`src/rtl/game_controller_if.sv`:
```
// Player/datapath signal bundle for game_controller.
// master = stimulus side (drives inputs), slave = the controller.
interface game_controller_if #(
    parameter int SCORE_W = 10
);
    logic               en;
    logic [1:0]         buttons;
    logic [1:0]         level_switch;
    logic               frame_tick;
    logic               paddle_hit;
    logic               ball_miss;
    logic [2:0]         state;
    logic               ball_reset;
    logic               ball_run;
    logic [2:0]         speed_h;
    logic [1:0]         speed_v;
    logic [1:0]         lives;
    logic [SCORE_W-1:0] score;
    logic [SCORE_W-1:0] high_score;

    modport master (
        output en, buttons, level_switch, frame_tick, paddle_hit, ball_miss,
        input  state, ball_reset, ball_run, speed_h, speed_v, lives, score, high_score
    );

    modport slave (
        input  en, buttons, level_switch, frame_tick, paddle_hit, ball_miss,
        output state, ball_reset, ball_run, speed_h, speed_v, lives, score, high_score
    );
endinterface

```
`src/rtl/game_controller.sv`:
```
// Pong game-flow sequencer: serve/play/miss/game-over, lives, score, high score, ball speed.
// Define PAUSE_EN to add the two-button PAUSE state.
module game_controller #(
    parameter int LIVES         = 3,
    parameter int SCORE_W       = 10,
    parameter int SERVE_FRAMES  = 60,
    parameter int MISS_FRAMES   = 30,
    parameter int HITS_PER_STEP = 5
) (
    input  logic clk_50MHz,
    input  logic arst_n,
    game_controller_if.slave bus
);
    localparam logic [2:0] S_IDLE      = 3'd0;
    localparam logic [2:0] S_SERVE     = 3'd1;
    localparam logic [2:0] S_PLAY      = 3'd2;
    localparam logic [2:0] S_MISS      = 3'd3;
    localparam logic [2:0] S_GAME_OVER = 3'd4;
`ifdef PAUSE_EN
    localparam logic [2:0] S_PAUSE     = 3'd5;
`endif

    localparam int MAXF = (SERVE_FRAMES > MISS_FRAMES) ? SERVE_FRAMES : MISS_FRAMES;
    localparam int FW   = (MAXF > 2) ? $clog2(MAXF) : 1;
    localparam int HW   = (HITS_PER_STEP > 2) ? $clog2(HITS_PER_STEP) : 1;
    localparam logic [FW-1:0] SERVE_LAST = FW'(SERVE_FRAMES - 1);
    localparam logic [FW-1:0] MISS_LAST  = FW'(MISS_FRAMES - 1);
    localparam logic [HW-1:0] HIT_LAST   = HW'(HITS_PER_STEP - 1);

    logic [2:0]         state_q, state_d;
    logic [1:0]         level_q, level_d;
    logic [2:0]         step_q, step_d;
    logic [HW-1:0]      hit_cnt_q, hit_cnt_d;
    logic [FW-1:0]      frame_cnt_q, frame_cnt_d;
    logic [1:0]         btn_q;
    logic [1:0]         lives_q, lives_d;
    logic [SCORE_W-1:0] score_q, score_d;
    logic [SCORE_W-1:0] high_q, high_d;
    logic               ball_reset_q, ball_reset_d;
    logic               ball_run_q, ball_run_d;
    logic [2:0]         speed_h_q, speed_h_d;
    logic [1:0]         speed_v_q, speed_v_d;

    logic [1:0] rise;
    logic       press;
    assign rise  = bus.buttons & ~btn_q;
    assign press = |rise;

    always_comb begin
        state_d     = state_q;
        level_d     = level_q;
        step_d      = step_q;
        hit_cnt_d   = hit_cnt_q;
        frame_cnt_d = frame_cnt_q;
        lives_d     = lives_q;
        score_d     = score_q;
        high_d      = high_q;

        case (state_q)
            S_IDLE: begin
                if (press) begin
                    level_d     = bus.level_switch;
                    lives_d     = 2'(LIVES);
                    score_d     = '0;
                    step_d      = '0;
                    hit_cnt_d   = '0;
                    frame_cnt_d = '0;
                    state_d     = S_SERVE;
                end
            end
            S_SERVE: begin
                if (bus.frame_tick) begin
                    if (frame_cnt_q == SERVE_LAST) begin
                        frame_cnt_d = '0;
                        state_d     = S_PLAY;
                    end else begin
                        frame_cnt_d = frame_cnt_q + 1'b1;
                    end
                end
            end
            S_PLAY: begin
`ifdef PAUSE_EN
                if (&rise) state_d = S_PAUSE;
                else
`endif
                if (bus.ball_miss) begin
                    // Miss takes priority over a coincident hit.
                    lives_d     = lives_q - 2'd1;
                    frame_cnt_d = '0;
                    state_d     = S_MISS;
                end else if (bus.paddle_hit) begin
                    if (score_q != {SCORE_W{1'b1}}) score_d = score_q + 1'b1;
                    if (hit_cnt_q == HIT_LAST) begin
                        hit_cnt_d = '0;
                        if (step_q < 3'd4) step_d = step_q + 3'd1;
                    end else begin
                        hit_cnt_d = hit_cnt_q + 1'b1;
                    end
                end
            end
            S_MISS: begin
                if (bus.frame_tick) begin
                    if (frame_cnt_q == MISS_LAST) begin
                        frame_cnt_d = '0;
                        if (lives_q == 2'd0) begin
                            state_d = S_GAME_OVER;
                            if (score_q > high_q) high_d = score_q;
                        end else begin
                            state_d = S_SERVE;
                        end
                    end else begin
                        frame_cnt_d = frame_cnt_q + 1'b1;
                    end
                end
            end
            S_GAME_OVER: begin
                if (press) state_d = S_IDLE;
            end
`ifdef PAUSE_EN
            S_PAUSE: begin
                if (&rise) state_d = S_PLAY;
            end
`endif
            default: state_d = S_IDLE;
        endcase

        ball_reset_d = (state_d == S_IDLE) || (state_d == S_SERVE) || (state_d == S_GAME_OVER);
        ball_run_d   = (state_d == S_PLAY);

        // Speeds follow the next-state level/step so they land with the state change.
        case (level_d)
            2'b00:   begin speed_h_d = 3'd1; speed_v_d = 2'd1; end
            2'b01:   begin speed_h_d = 3'd3; speed_v_d = 2'd2; end
            2'b10:   begin speed_h_d = 3'd5; speed_v_d = 2'd3; end
            default: begin
                speed_h_d = step_d + 3'd1;
                case (step_d)
                    3'd0, 3'd1: speed_v_d = 2'd1;
                    3'd2, 3'd3: speed_v_d = 2'd2;
                    default:    speed_v_d = 2'd3;
                endcase
            end
        endcase
    end

    always_ff @(posedge clk_50MHz) begin
        if (!arst_n) begin
            state_q      <= S_IDLE;
            level_q      <= 2'b00;
            step_q       <= '0;
            hit_cnt_q    <= '0;
            frame_cnt_q  <= '0;
            btn_q        <= 2'b00;
            lives_q      <= 2'(LIVES);
            score_q      <= '0;
            high_q       <= '0;
            ball_reset_q <= 1'b1;
            ball_run_q   <= 1'b0;
            speed_h_q    <= 3'd1;
            speed_v_q    <= 2'd1;
        end else if (bus.en) begin
            state_q      <= state_d;
            level_q      <= level_d;
            step_q       <= step_d;
            hit_cnt_q    <= hit_cnt_d;
            frame_cnt_q  <= frame_cnt_d;
            btn_q        <= bus.buttons;
            lives_q      <= lives_d;
            score_q      <= score_d;
            high_q       <= high_d;
            ball_reset_q <= ball_reset_d;
            ball_run_q   <= ball_run_d;
            speed_h_q    <= speed_h_d;
            speed_v_q    <= speed_v_d;
        end
    end

    assign bus.state      = state_q;
    assign bus.ball_reset = ball_reset_q;
    assign bus.ball_run   = ball_run_q;
    assign bus.speed_h    = speed_h_q;
    assign bus.speed_v    = speed_v_q;
    assign bus.lives      = lives_q;
    assign bus.score      = score_q;
    assign bus.high_score = high_q;
endmodule

```
`src/flat_wrapper.sv`:
```
// flat-port wrapper written by rule: the top's interface ports become plain ports
module game_controller_flat 
#(
    parameter int LIVES         = 3,
    parameter int SCORE_W       = 10,
    parameter int SERVE_FRAMES  = 60,
    parameter int MISS_FRAMES   = 30,
    parameter int HITS_PER_STEP = 5
)
  (clk_50MHz, arst_n, bus_en, bus_buttons, bus_level_switch, bus_frame_tick, bus_paddle_hit, bus_ball_miss, bus_state, bus_ball_reset, bus_ball_run, bus_speed_h, bus_speed_v, bus_lives, bus_score, bus_high_score);
  game_controller_if #(.SCORE_W(SCORE_W)) bus_i ();
  input  logic clk_50MHz;
  input  logic arst_n;
  input wire logic [$bits(bus_i.en)-1:0] bus_en;
  input wire logic [$bits(bus_i.buttons)-1:0] bus_buttons;
  input wire logic [$bits(bus_i.level_switch)-1:0] bus_level_switch;
  input wire logic [$bits(bus_i.frame_tick)-1:0] bus_frame_tick;
  input wire logic [$bits(bus_i.paddle_hit)-1:0] bus_paddle_hit;
  input wire logic [$bits(bus_i.ball_miss)-1:0] bus_ball_miss;
  output wire logic [$bits(bus_i.state)-1:0] bus_state;
  output wire logic [$bits(bus_i.ball_reset)-1:0] bus_ball_reset;
  output wire logic [$bits(bus_i.ball_run)-1:0] bus_ball_run;
  output wire logic [$bits(bus_i.speed_h)-1:0] bus_speed_h;
  output wire logic [$bits(bus_i.speed_v)-1:0] bus_speed_v;
  output wire logic [$bits(bus_i.lives)-1:0] bus_lives;
  output wire logic [$bits(bus_i.score)-1:0] bus_score;
  output wire logic [$bits(bus_i.high_score)-1:0] bus_high_score;
  assign bus_i.en = bus_en;
  assign bus_i.buttons = bus_buttons;
  assign bus_i.level_switch = bus_level_switch;
  assign bus_i.frame_tick = bus_frame_tick;
  assign bus_i.paddle_hit = bus_paddle_hit;
  assign bus_i.ball_miss = bus_ball_miss;
  assign bus_state = bus_i.state;
  assign bus_ball_reset = bus_i.ball_reset;
  assign bus_ball_run = bus_i.ball_run;
  assign bus_speed_h = bus_i.speed_h;
  assign bus_speed_v = bus_i.speed_v;
  assign bus_lives = bus_i.lives;
  assign bus_score = bus_i.score;
  assign bus_high_score = bus_i.high_score;
  game_controller #(.LIVES(LIVES), .SCORE_W(SCORE_W), .SERVE_FRAMES(SERVE_FRAMES), .MISS_FRAMES(MISS_FRAMES), .HITS_PER_STEP(HITS_PER_STEP)) u_core (.clk_50MHz(clk_50MHz), .arst_n(arst_n), .bus(bus_i));
endmodule
```
`config.mk`:
```
export PLATFORM = ihp-sg13g2
export DESIGN_NAME = game_controller_flat
export DESIGN_NICKNAME = d
export VERILOG_FILES = /design/src/rtl/game_controller_if.sv /design/src/rtl/game_controller.sv /design/src/flat_wrapper.sv
export SDC_FILE = /design/constraint.sdc
export NUM_CORES = 1
export LEC_CHECK = 0
export BUFFER_PORTS_ARGS = -buffer_cell sg13g2_buf_2
export CAP_MARGIN = 20
export CORE_MARGIN = 22
export CORE_UTILIZATION = 63
export CTS_BUF_LIST = sg13g2_buf_16
export DETAILED_ROUTE_END_ITERATION = 16
export PLACE_DENSITY = 0.92
export SLEW_MARGIN = 20
export SYNTH_ARGS = -nofsm -noshare
export SYNTH_HDL_FRONTEND = slang
export SYNTH_SLANG_ARGS = --single-unit
```
`constraint.sdc`:
```
create_clock -name clk_50MHz -period 3.7 [get_ports clk_50MHz]
set_clock_uncertainty 0.05 [all_clocks]
set_input_delay 0.74 -clock clk_50MHz [delete_from_list [all_inputs] [get_ports clk_50MHz]]
set_output_delay 0.74 -clock clk_50MHz [all_outputs]
set_load 0.02 [all_outputs]
```
After elaboration in Yosys (flattened, before gate mapping)
Cells that the tools add are included.
{"block": "classes", "div_mod_pow": 0, "n_mul": 0, "eq_ne": 23, "magnitude_cmp": 2, "muxes": 40, "n_bitwise": 2, "shift": 0, "n_addsub": 6, "n_reduce_logical": 17}
{"cell": "$mux W3", "n": 17}
{"cell": "$mux W10", "n": 4}
{"cell": "$mux W6", "n": 6}
{"cell": "$pmux W6 S4", "n": 1}
{"cell": "$pmux W10 S2", "n": 1}
{"cell": "$reduce_and A6 Y1", "n": 3}
{"cell": "$eq A3 B2 Y1 const B", "n": 5}
{"cell": "$pmux W3 S5", "n": 1}
{"cell": "$pmux W3 S2", "n": 2}
{"cell": "$add A10 B1 Y10 const B", "n": 1}
{"cell": "$gt A10 B10 Y1", "n": 1}
{"cell": "$ne A10 B10 Y1 const B", "n": 1}
{"cell": "$ne A2 B2 Y1 const B", "n": 5}
{"cell": "$add A3 B1 Y3 const B", "n": 3}
{"cell": "$eq A3 B1 Y1 const B", "n": 3}
{"cell": "$eq A3 B3 Y1 const B", "n": 3}
{"cell": "$logic_not A3 Y1", "n": 3}
{"cell": "$pmux W3 S3", "n": 1}
{"cell": "$mux W2", "n": 4}
{"cell": "$pmux W2 S2", "n": 2}
{"cell": "$add A6 B1 Y6 const B", "n": 1}
{"cell": "$eq A6 B5 Y1 const B", "n": 1}
{"cell": "$eq A6 B6 Y1 const B", "n": 1}
{"cell": "$pmux W2 S3", "n": 1}
{"cell": "other kinds (14)", "n": 19}
{"block": "word_totals", "inputBits": 10, "n_memories": 0, "ramBits": 0, "latch_bits": 0, "romBits": 0, "output_inout_bits": 32, "ff_bits": 48}

Logic depth before layout (Yosys ltp)
Gate-level depths: netlist (run 1).
{"block": "logic_depth", "word_depth": 10, "mapped_depth": 8, "depth_no_buf": 6}

Worst setup path after synthesis (run 1)
No wires, ideal clock.
{"block": "synth_timing", "path_type": "input port to flip-flop", "from": "input bus_en", "to": "register u_core.high_q[3] (netlist: u_core.bus.high_score[3])", "setup_ps": 122, "t_required_ps": 3528, "cell_stages": 7, "arrival_time_ps": 1552, "setup_slack_ps": 1976, "cell_sequence": "nor2b_1 > nand2_1 > nor3_1 > nand2_1 > a221oi_1 > buf_4 > mux2_1"}
{"block": "synth_via", "elab_chain_cells": 1}
{"element": "start, declared", "line_no": "flat_wrapper.sv:14", "source": "input wire logic [$bits(bus_i.en)-1:0] bus_en;"}
{"element": "$reduce_and A6 Y1 (no source line)"}
{"element": "end signal, assigned", "line_no": "game_controller.sv:170", "source": "high_q <= high_d;"}
{"element": "end, declared", "line_no": "game_controller.sv:38", "source": "logic [SCORE_W-1:0] high_q, high_d;"}
No other way between the ends.
A chain may end at the register's enable or synchronous reset.

Worst setup path in the final report (run 1)
Ends and elaborated chain as after synthesis.

==> impl_metrics.py, run 1 <==
metrics = {
    "layout": {
        "drive_above_1_share_pct": 12.3,
        "antennaDiodeCount": 0,
        "layout.nets": 474,
        "syn_to_final_growth_pct": 20.5,
        "final_cells": 462,
    },
    "yosys": {
        "avgSynthCellArea_um2": 14.8,
        "netlist_top_cells_count": "48 x dfrbpq_1, 38 x nor2_1, 34 x a21oi_1",
        "synth_ff_type": "dfrbpq_1",
        "synth_top_cell_by_area": "dfrbpq_1",
        "synth_cell_types": 35,
        "yosys_warnings": 1,
        "seq_area_frac_synth_pct": 43.9,
        "netlist_instances": 362,
        "synth.most_common_cell": "dfrbpq_1",
        "synth_top_area_share_pct": 43.9,
        "ys_seq_elements": 48,
        "syn-cell-area_um2": 5350,
        "synthTopCellsByArea": "dfrbpq_1 44%, a21oi_1 5.8%, nor2_1 5.2%, mux2_1 5.1%, o21ai_1 4.9%",
    },
    "detailed_routing": {
        "dr.pass1.iters": 4,
        "via_per_inst": 6.17,
        "vias": 2849,
        "drt-initial-drc-count": 240,
        "drcViolationCount": 0,
        "wl_metal2_um": 5920,
        "wl_metal4_um": 513,
        "wl_metal3_um": 4350,
        "ant_nets": 0,
        "routedWlPerCell_um": 23.3,
        "routed_wl_um": 10800,
    },
    "critical_path": {
        "cp-end-kind": "flop",
        "cp.arrival_ns": 2.09,
        "r2r_cells": 7,
        "startpoint_type": "input port",
        "worstPathRequired_ns": 3.69,
        "cp_max_fo": 8,
        "criticalPathCategory": "input port to flop",
    },
    "cts": {
        "postCtsHoldBufs": 0,
        "htreeDepth": 3,
        "insertion_delay_ns": 0.16,
        "cts_root_buf": "buf_16",
        "clk_pin_slew_worst_paths_ns": 0.02,
        "cts_resized": 0,
        "cts.sinks": 48,
        "numCtsBuffers": 9,
        "cts_tree": "done",
        "post-cts-setup-buffers": 0,
        "ctsLongestPathBuffers": 2,
    },
    "die": {
        "core_um2": 8320,
        "die_x_um": 136,
        "die-area_um2": 18500,
        "dieHeight_um": 136,
        "nWellTaps": 0,
        "io_pins": 42,
        "initial_utilization_pct": 64.4,
        "rows": 24,
    },
    "grt": {
        "antenna_found_initial": 0,
        "metal4_usage_pct": 0,
        "grt_max_degree": 9,
        "grt_pass1_vias": 2751,
        "track_usage_pct": 8.43,
        "gr-usage-metal2_pct": 23.8,
        "busiest_layer": "Metal2",
        "grt_pass1_wl_um": 17200,
        "overflow": 0,
        "grtUsagemetal3_pct": 11.6,
    },
    "pwr": {
        "combPwrFrac_pct": 4.8,
        "p_clk_share_pct": 39.7,
        "peakVddDrop_mv": 3.53,
        "p_sw_uw": 199,
        "p_leak_uw": 0.158,
        "seqPwrFrac_pct": 55.5,
        "intPower_uw": 1080,
        "pwr_density_cell_nw_per_um2": 198,
        "swShare_pct": 15.6,
    },
    "timing": {
        "slew_headroom_pct": 85.7,
        "fmax_mhz": 476,
        "setup_tns_ns": 0,
        "rsz0062_at_grt": "false",
        "hold_violations": 0,
        "finalMaxSlewViolations": 0,
        "finalSetupViolCount": 0,
        "fin_crit_sh_pct": 56.8,
        "worstMarginPinSlew_ns": 0.358,
        "period_minus_slack_ns": 2.10,
        "drv_fanout": 0,
    },
    "placement": {
        "dpl.hpwl_um": 8260,
        "placedCellCount": 453,
        "place_congestion": 0.470,
        "io_buffers": 41,
    },
    "worst_hold_path": {
        "worst_hold_path_type": "flop to flop",
        "hold_path_depth": 2,
    },
    "outcome": {
        "status": "finished, final reports clean",
    },
    "job": {
        "cap_violations": 0,
    },
}
## kinds of logic (layout without fill, tap and decap cells)
| family | after synthesis | in the layout | share of synthesized area (%) |
|---|---|---|---|
| DFF | 48 | 48 | 43.9 |
| buffers and inverters | 35 | 88 | 4.98 |
| other | 1 | 48 | 0.136 |
| muxes | 15 | 15 | 5.08 |
| and+or+nand+nor | 181 | 181 | 30.4 |
| AOI/OAI and AO/OA | 76 | 76 | 13.8 |
| xor gates and xnor gates | 6 | 6 | 1.63 |
## worst max-delay path, stage by stage
cell and delay [ns]:
buf_2 0.09, nor2b_1 0.17, nand2_1 0.15, nor3_1 0.11, nand2_1 0.11, a221oi_1 0.23
buf_1 0.29, mux2_1 0.22
## metrics by stage
step | area [µm²] | total power (µW) | hold WS, ns | util, % | setup slack, ns
floorplan | 5700 | 754 | 0.221 | - | 1.98
global placement | 6040 | 770 | 0.230 | 72.6 | 1.57
detailed placement | 6040 | 772 | 0.231 | 72.6 | 1.46
CTS | 6450 | 1280 | 0.238 | 77.6 | 1.63
global route | 6450 | 1300 | 0.249 | 77.6 | 1.52
finish | 6450 | 1280 | 0.238 | 77.6 | 1.60
## state kept, by name, indices dropped and copies added (netlist names)
name / flops
u_core.bus.ball_run: 1
u_core.bus.speed_h: 3
u_core.bus.score: 10
u_core.bus.lives: 2
u_core.bus.state: 3
u_core.btn_q: 2
u_core.bus.high_score: 10
u_core.step_q: 3
u_core.bus.ball_reset: 1
u_core.frame_cnt_q: 6
u_core.level_q: 2
u_core.bus.speed_v: 2
u_core.hit_cnt_q: 3
## final cells by class
type,instances,area (µm²)
multi-input cells,278,2730
flip-flops and latches,48,2350
fillers,342,1870
repair buffers,59,503
clock buffers,9,408
tie cells,48,348
inverters,20,111
## worst paths after layout
path / startpoint / slack, ns / end
worst max-delay path: bus_en / 1.60 / u_core.bus.high_score[3]$_SDFFE_PN0P_
worst min-delay path: u_core.bus.speed_v[1]$_SDFFE_PN0P_ / 0.24 / u_core.bus.speed_v[1]$_SDFFE_PN0P_
worst max register to register: u_core.bus.score[2]$_SDFFE_PN0P_ / 1.90 / u_core.bus.high_score[3]$_SDFFE_PN0P_
worst min register to register: u_core.bus.speed_v[1]$_SDFFE_PN0P_ / 0.24 / u_core.bus.speed_v[1]$_SDFFE_PN0P_
## layer usage
| layer | part of all wire, % | vias to the layer above |
|---|---|---|
| Metal3 | 40 | 107 |
| Metal5 | 0 | - |
| Metal2 | 55 | 1295 |
| Metal1 | - | 1447 |
| Metal4 | 4.8 | 0 |
## placed cells by master, fill, tap and decap left out, types with 6 or more instances in the layout
| master | netlist | routed |
|---|---|---|
| dfrbpq_1 | 48 | 48 |
| tiehi | 1 | 48 |
| buf_2 | 1 | 41 |
| nor2_1 | 38 | 38 |
| a21oi_1 | 34 | 34 |
| o21ai_1 | 29 | 29 |
| nand2b_1 | 28 | 28 |
| and2_1 | 22 | 22 |
| nand2_1 | 22 | 22 |
| inv_1 | 19 | 19 |
| buf_1 | 9 | 18 |
| nand3_1 | 17 | 17 |
| mux2_1 | 15 | 15 |
| nor2b_1 | 11 | 11 |
| nor3_1 | 10 | 10 |
| buf_16 | 0 | 9 |
| a221oi_1 | 7 | 7 |
| nand4_1 | 6 | 6 |
## power by group through the flow
stage	Clock [µW]	Combinational (µW)	Sequential, µW
after global placement	0	57.4	713
after CTS	511	59.9	708
after detailed placement	0	59.4	713
after floorplan	0	40.0	714
final	507	61.6	708
after global routing	528	68.6	708
Note: power is estimated with default switching activity, not from simulation.
==> run 2, diff against run 1 <==
Settings changed: CORE_UTILIZATION 63 to 58, PLACE_DENSITY 0.92 to 0.85.
Clock period 3.7 ns to 2.15 ns, I/O delays scaled along.
==> run 2 against run 1 <==
Cell count grew 0.22%. Critical endpoint is now u_core.bus.high_score[5]$_SDFFE_PN0P_. Via count shrank 4.6%. Clock power grew 70%. Critical path type unchanged.
==> impl_metrics.py, run 2 (synthesized netlist as in run 1, its figures left out) <==
metrics = {
    "grt": {
        "track_usage_pct": 7.40,
        "grt_max_degree": 9,
        "grt_pass1_wl_um": 16700,
        "antenna_found_initial": 0,
        "overflow": 0,
        "grt_pass1_vias": 2701,
    },
    "layout": {
        "n_fill_cell": 445,
        "antennaDiodeCount": 0,
        "syn_to_final_growth_pct": 20.6,
        "final_cell_mix": "48 x dfrbpq_1, 48 x tiehi, 41 x buf_2, 38 x nor2_1, 34 x a21oi_1",
        "seqCellArea_um2": 2350,
        "layout.nets": 475,
        "final_area_um2": 6460,
        "finish.utilization_pct": 71.2,
        "multi_input_area_um2": 2730,
        "drive_above_1_share_pct": 12.3,
    },
    "die": {
        "nWellTaps": 0,
        "initial_utilization_pct": 59.0,
        "core_um2": 9070,
        "io_pins": 42,
        "rows": 25,
        "die-area_um2": 19600,
        "die_x_um": 140,
        "dieHeight_um": 140,
    },
    "critical_path": {
        "startpoint_type": "input port",
        "critPathLaunch": "bus_en",
        "slowest_delay_ns": 0.27,
        "reg2reg_from": "u_core.bus.score[2]$_SDFFE_PN0P_",
        "cp.arrival_ns": 1.71,
        "cp_common_cell": "nand2_1",
        "crit_end": "u_core.bus.high_score[5]$_SDFFE_PN0P_",
        "cp-end-kind": "flop",
        "reg2reg_slack_ns": 0.46,
        "cp_max_fo": 8,
        "r2r_cells": 7,
        "criticalPathCategory": "input port to flop",
        "worstPathRequired_ns": 2.14,
        "regToRegEndpoint": "u_core.bus.high_score[5]$_SDFFE_PN0P_",
        "worstPathCellList": "buf_2, nor2b_1, nand2_1, nor3_1, nand2_1, a221oi_1, buf_1, mux2_1",
        "cp_slowest_cell": "buf_1",
    },
    "cts": {
        "cts_root_buf": "buf_16",
        "post-cts-setup-buffers": 0,
        "htreeDepth": 3,
        "cts_resized": 0,
        "clk_pin_slew_worst_paths_ns": 0.02,
        "cts_tree": "done",
        "insertion_delay_ns": 0.16,
        "cts.sinks": 48,
        "ctsLongestPathBuffers": 2,
        "numCtsBuffers": 9,
        "postCtsHoldBufs": 0,
    },
    "placement": {
        "place_congestion": 0.476,
        "io_buffers": 41,
        "place_area_um2": 6050,
        "dp_slack_ns": 0.279,
        "dpl.hpwl_um": 7950,
    },
    "pwr": {
        "p_leak_uw": 0.196,
        "peakVddDrop_mv": 6.13,
        "pwr_density_cell_nw_per_um2": 338,
        "p_total_uw": 2180,
    },
    "outcome": {
        "status": "finished, final reports clean",
    },
    "timing": {
        "worstMarginPinSlew_ns": 0.309,
        "hold_violations": 0,
        "slew_headroom_pct": 87.7,
        "drv_fanout": 0,
        "finalSetupViolCount": 0,
        "worst_slack_ns": 0.432,
        "fmax_mhz": 582,
        "fin_crit_sh_pct": 79.9,
        "rsz0062_at_grt": "false",
        "finalMaxSlewViolations": 0,
        "period_minus_slack_ns": 1.72,
        "setup_tns_ns": 0,
    },
    "detailed_routing": {
        "ant_nets": 0,
        "drt-initial-drc-count": 186,
        "via_per_inst": 5.87,
        "vias": 2718,
        "routed_wl_um": 10200,
        "dr.pass1.iters": 4,
        "drcViolationCount": 0,
        "routedWlPerCell_um": 22.1,
    },
    "job": {
        "cap_violations": 0,
    },
    "worst_hold_path": {
        "worst_hold_path_type": "flop to flop",
    },
}
run 2: per-layer routing:
metal   vias up  wire [µm]  GRT usage (%)
Metal1     1441          -              -
Metal2     1222       5890           20.7
Metal3       55       3990           10.3
Metal4        0        344              0
Metal5        -          0              0
run 2: metrics by stage:
step,cells,hold WS [ns]
2_1_floorplan,409,0.221
3_3_place_gp,454,0.232
3_5_place_dp,454,0.232
4_1_cts,463,0.239
5_1_grt,463,0.256
6_report,463,0.238
run 2: layout make-up:
cell class | count | share of cell area, %
repair buffers | 60 | 7.90
tie cells | 48 | 5.39
inverters | 20 | 1.71
multi-input cells | 278 | 42.3
flip-flops and latches | 48 | 36.4
clock buffers | 9 | 6.32
run 2: how the worst min path moves through the flow:
stage	startpoint	end	slack, ns	cells after the start
finish	u_core.bus.speed_v[1]$_SDFFE_PN0P_	u_core.bus.speed_v[1]$_SDFFE_PN0P_	0.24	2
detailed placement	u_core.bus.speed_v[1]$_SDFFE_PN0P_	u_core.bus.speed_v[1]$_SDFFE_PN0P_	0.23	2
floorplan	u_core.level_q[1]$_SDFFE_PN0P_	u_core.level_q[1]$_SDFFE_PN0P_	0.22	2
CTS	u_core.bus.speed_v[1]$_SDFFE_PN0P_	u_core.bus.speed_v[1]$_SDFFE_PN0P_	0.24	2
global route	u_core.bus.speed_v[1]$_SDFFE_PN0P_	u_core.bus.speed_v[1]$_SDFFE_PN0P_	0.26	2
global placement	u_core.bus.speed_v[1]$_SDFFE_PN0P_	u_core.bus.speed_v[1]$_SDFFE_PN0P_	0.23	2
run 2: critical path, delay by kind of cell:
kind	cells	cell delay, ns
AOI/OAI and AO/OA	1	0.20
buffers and inverters	2	0.36
and+or+nand+nor	4	0.52
muxes	1	0.21
run 2: power by group:
part | internal (µW) | total (µW) | switching [µW]
registers | 1210 | 1220 | 5.06
clock network | 607 | 862 | 254
logic | 33.8 | 104 | 70.1
total | 1850 | 2180 | 330
==> run 3, diff against run 2 <==
Settings changed: ABC_AREA set to 1, PLACE_DENSITY 0.85 to 0.86.
Clock period 2.15 ns to 1.8 ns, I/O delays scaled along.
==> run 3 against run 2 <==
Synthesized cell count increased by 9.7%. Global-route usage decreased by 0.12 points. Count of clock-buffer cells in the layout unchanged. Sequential power grew 23%. Register-to-register slack worse by 0.26 ns. Utilization grew 0.17 points. Critical path type is now flop to flop.
==> impl_metrics.py, run 3 <==
metrics = {
    "outcome": {
        "status": "finished, final reports clean",
    },
    "critical_path": {
        "r2r_cells": 17,
        "cp-end-kind": "flop",
        "worstPathRequired_ns": 1.80,
        "cp.arrival_ns": 1.59,
        "cp_max_fo": 8,
        "criticalPathCategory": "flop to flop",
        "startpoint_type": "flop",
    },
    "grt": {
        "grt_pass1_wl_um": 16300,
        "grt_pass1_vias": 2697,
        "grt_max_degree": 9,
        "track_usage_pct": 7.29,
        "grtUsagemetal3_pct": 10.2,
        "busiest_layer": "Metal2",
        "gr-usage-metal2_pct": 20.0,
        "antenna_found_initial": 0,
        "metal4_usage_pct": 0.218,
        "overflow": 0,
    },
    "layout": {
        "layout_commonest_cell": "nand2_1",
        "multi_input_area_um2": 2510,
        "antennaDiodeCount": 0,
        "syn_to_final_growth_pct": 21.1,
        "finish.utilization_pct": 71.4,
        "final_cell_mix": "90 x nand2_1, 48 x dfrbpq_1, 48 x tiehi, 47 x inv_1",
        "drive_above_1_share_pct": 15.8,
        "seqCellArea_um2": 2350,
        "n_fill_cell": 435,
        "layout.nets": 513,
    },
    "detailed_routing": {
        "via_per_inst": 5.52,
        "routedWlPerCell_um": 20.1,
        "vias": 2765,
        "dr.pass1.iters": 4,
        "drcViolationCount": 0,
        "drt-initial-drc-count": 193,
        "ant_nets": 0,
        "routed_wl_um": 10100,
    },
    "cts": {
        "insertion_delay_ns": 0.16,
        "cts_resized": 0,
        "ctsLongestPathBuffers": 2,
        "postCtsHoldBufs": 0,
        "htreeDepth": 3,
        "cts.sinks": 48,
        "cts_root_buf": "buf_16",
        "clk_pin_slew_worst_paths_ns": 0.02,
        "post-cts-setup-buffers": 0,
        "numCtsBuffers": 9,
        "cts_tree": "done",
    },
    "yosys": {
        "avgSynthCellArea_um2": 13.3,
        "syn-cell-area_um2": 5290,
        "yosys_warnings": 1,
        "synth.most_common_cell": "nand2_1",
        "synth_top_cell_by_area": "dfrbpq_1",
        "netlist_top_cells_count": "90 x nand2_1, 48 x dfrbpq_1, 47 x inv_1",
        "seq_area_frac_synth_pct": 44.4,
        "synthTopCellsByArea": "dfrbpq_1 44%, nand2_1 12%, nor2_1 5.8%, a21oi_1 5.0%, inv_1 4.8%",
        "synth_ff_type": "dfrbpq_1",
        "synth_cell_types": 30,
        "ys_seq_elements": 48,
        "synth_top_area_share_pct": 44.4,
        "netlist_instances": 397,
    },
    "placement": {
        "place_congestion": 0.494,
        "io_buffers": 41,
        "dpl.hpwl_um": 7920,
    },
    "die": {
        "dieHeight_um": 140,
        "rows": 25,
        "die_x_um": 140,
        "io_pins": 42,
        "initial_utilization_pct": 58.9,
        "nWellTaps": 0,
        "die-area_um2": 19500,
        "core_um2": 8980,
    },
    "pwr": {
        "p_leak_uw": 0.193,
        "pwr_density_cell_nw_per_um2": 429,
        "peakVddDrop_mv": 5.03,
    },
    "timing": {
        "period_minus_slack_ns": 1.60,
        "rsz0062_at_grt": "false",
        "fmax_mhz": 626,
        "slew_headroom_pct": 87.1,
        "finalSetupViolCount": 0,
        "fin_crit_sh_pct": 88.7,
        "drv_fanout": 0,
        "hold_violations": 0,
        "finalMaxSlewViolations": 0,
        "worstMarginPinSlew_ns": 0.323,
        "setup_tns_ns": 0,
    },
    "worst_hold_path": {
        "worst_hold_path_type": "flop to flop",
        "hold_path_depth": 2,
    },
    "job": {
        "cap_violations": 0,
    },
}
## run 3: cell count changes after synthesis, moves of 15 or more
cell	before	now
nand2_1	22	90
inv_1	19	47
and2_1	22	1
nand2b_1	28	10
mux2_1	15	0
## run 3: metrics by stage
stage | total power [µW] | hold WS [ns] | cell area (µm²) | worst slack, ns | std cells
floorplan | 1660 | 0.223 | 5630 | 0.451 | 444
global placement | 1710 | 0.240 | 6000 | 0.194 | 492
detailed placement | 1720 | 0.244 | 6000 | 0.119 | 492
CTS | 2770 | 0.250 | 6410 | 0.212 | 501
global route | 2830 | 0.263 | 6410 | 0.0506 | 501
finish | 2750 | 0.246 | 6410 | 0.203 | 501
## run 3: path summary, 6_finish.rpt
check | from | slack, ns | to
setup / recovery | u_core.bus.score[0]$_SDFFE_PN0P_ | 0.20 | u_core.bus.high_score[3]$_SDFFE_PN0P_
hold / removal | u_core.btn_q[0]$_SDFFE_PN0P_ | 0.25 | u_core.btn_q[0]$_SDFFE_PN0P_
setup reg to reg | u_core.bus.score[0]$_SDFFE_PN0P_ | 0.20 | u_core.bus.high_score[3]$_SDFFE_PN0P_
hold reg to reg | u_core.btn_q[0]$_SDFFE_PN0P_ | 0.25 | u_core.btn_q[0]$_SDFFE_PN0P_
## run 3: kinds of logic (layout without fill, tap and decap cells)
logic type | count (synthesis) | after routing | synth area share, %
simple gates | 223 | 223 | 35.9
buf+inv | 62 | 119 | 8.03
compound gates | 61 | 61 | 11.0
flops | 48 | 48 | 44.4
xor+xnor | 2 | 2 | 0.549
other cells | 1 | 48 | 0.137
## run 3: critical path: stages (launching register included)
cell and delay, ns:
dfrbpq_1 0.18, buf_1 0.13, inv_1 0.06, nand2_1 0.05
nand2_1 0.06, nand2_1 0.05, nand2_1 0.04, nand2_1 0.05
nand2_1 0.04, nand2_1 0.05, nand2_1 0.04, nand2_1 0.06
nand2_1 0.04, nand2_1 0.14, nand2_2 0.07, buf_1 0.19
nand2_1 0.10, nor2b_1 0.08
## run 3: layer usage
layer,vias to the layer above,routed length (µm)
Metal1,1479,-
Metal2,1189,5470
Metal3,95,4040
Metal4,2,542
Metal5,-,22
## run 3: power breakdown
| part | internal (µW) | switching (µW) |
|---|---|---|
| Clock | 726 | 312 |
| Sequential | 1480 | 20.0 |
| Combinational | 68.7 | 147 |
| Total | 2270 | 479 |
## run 3: final cells by class
| cell class | instances | share of cell area (%) |
|---|---|---|
| Multi-Input combinational cell | 286 | 39.1 |
| Sequential cell | 48 | 36.7 |
| Timing Repair Buffer | 60 | 7.98 |
| Clock buffer | 9 | 6.37 |
| Tie cell | 48 | 5.44 |
| Inverter | 50 | 4.39 |
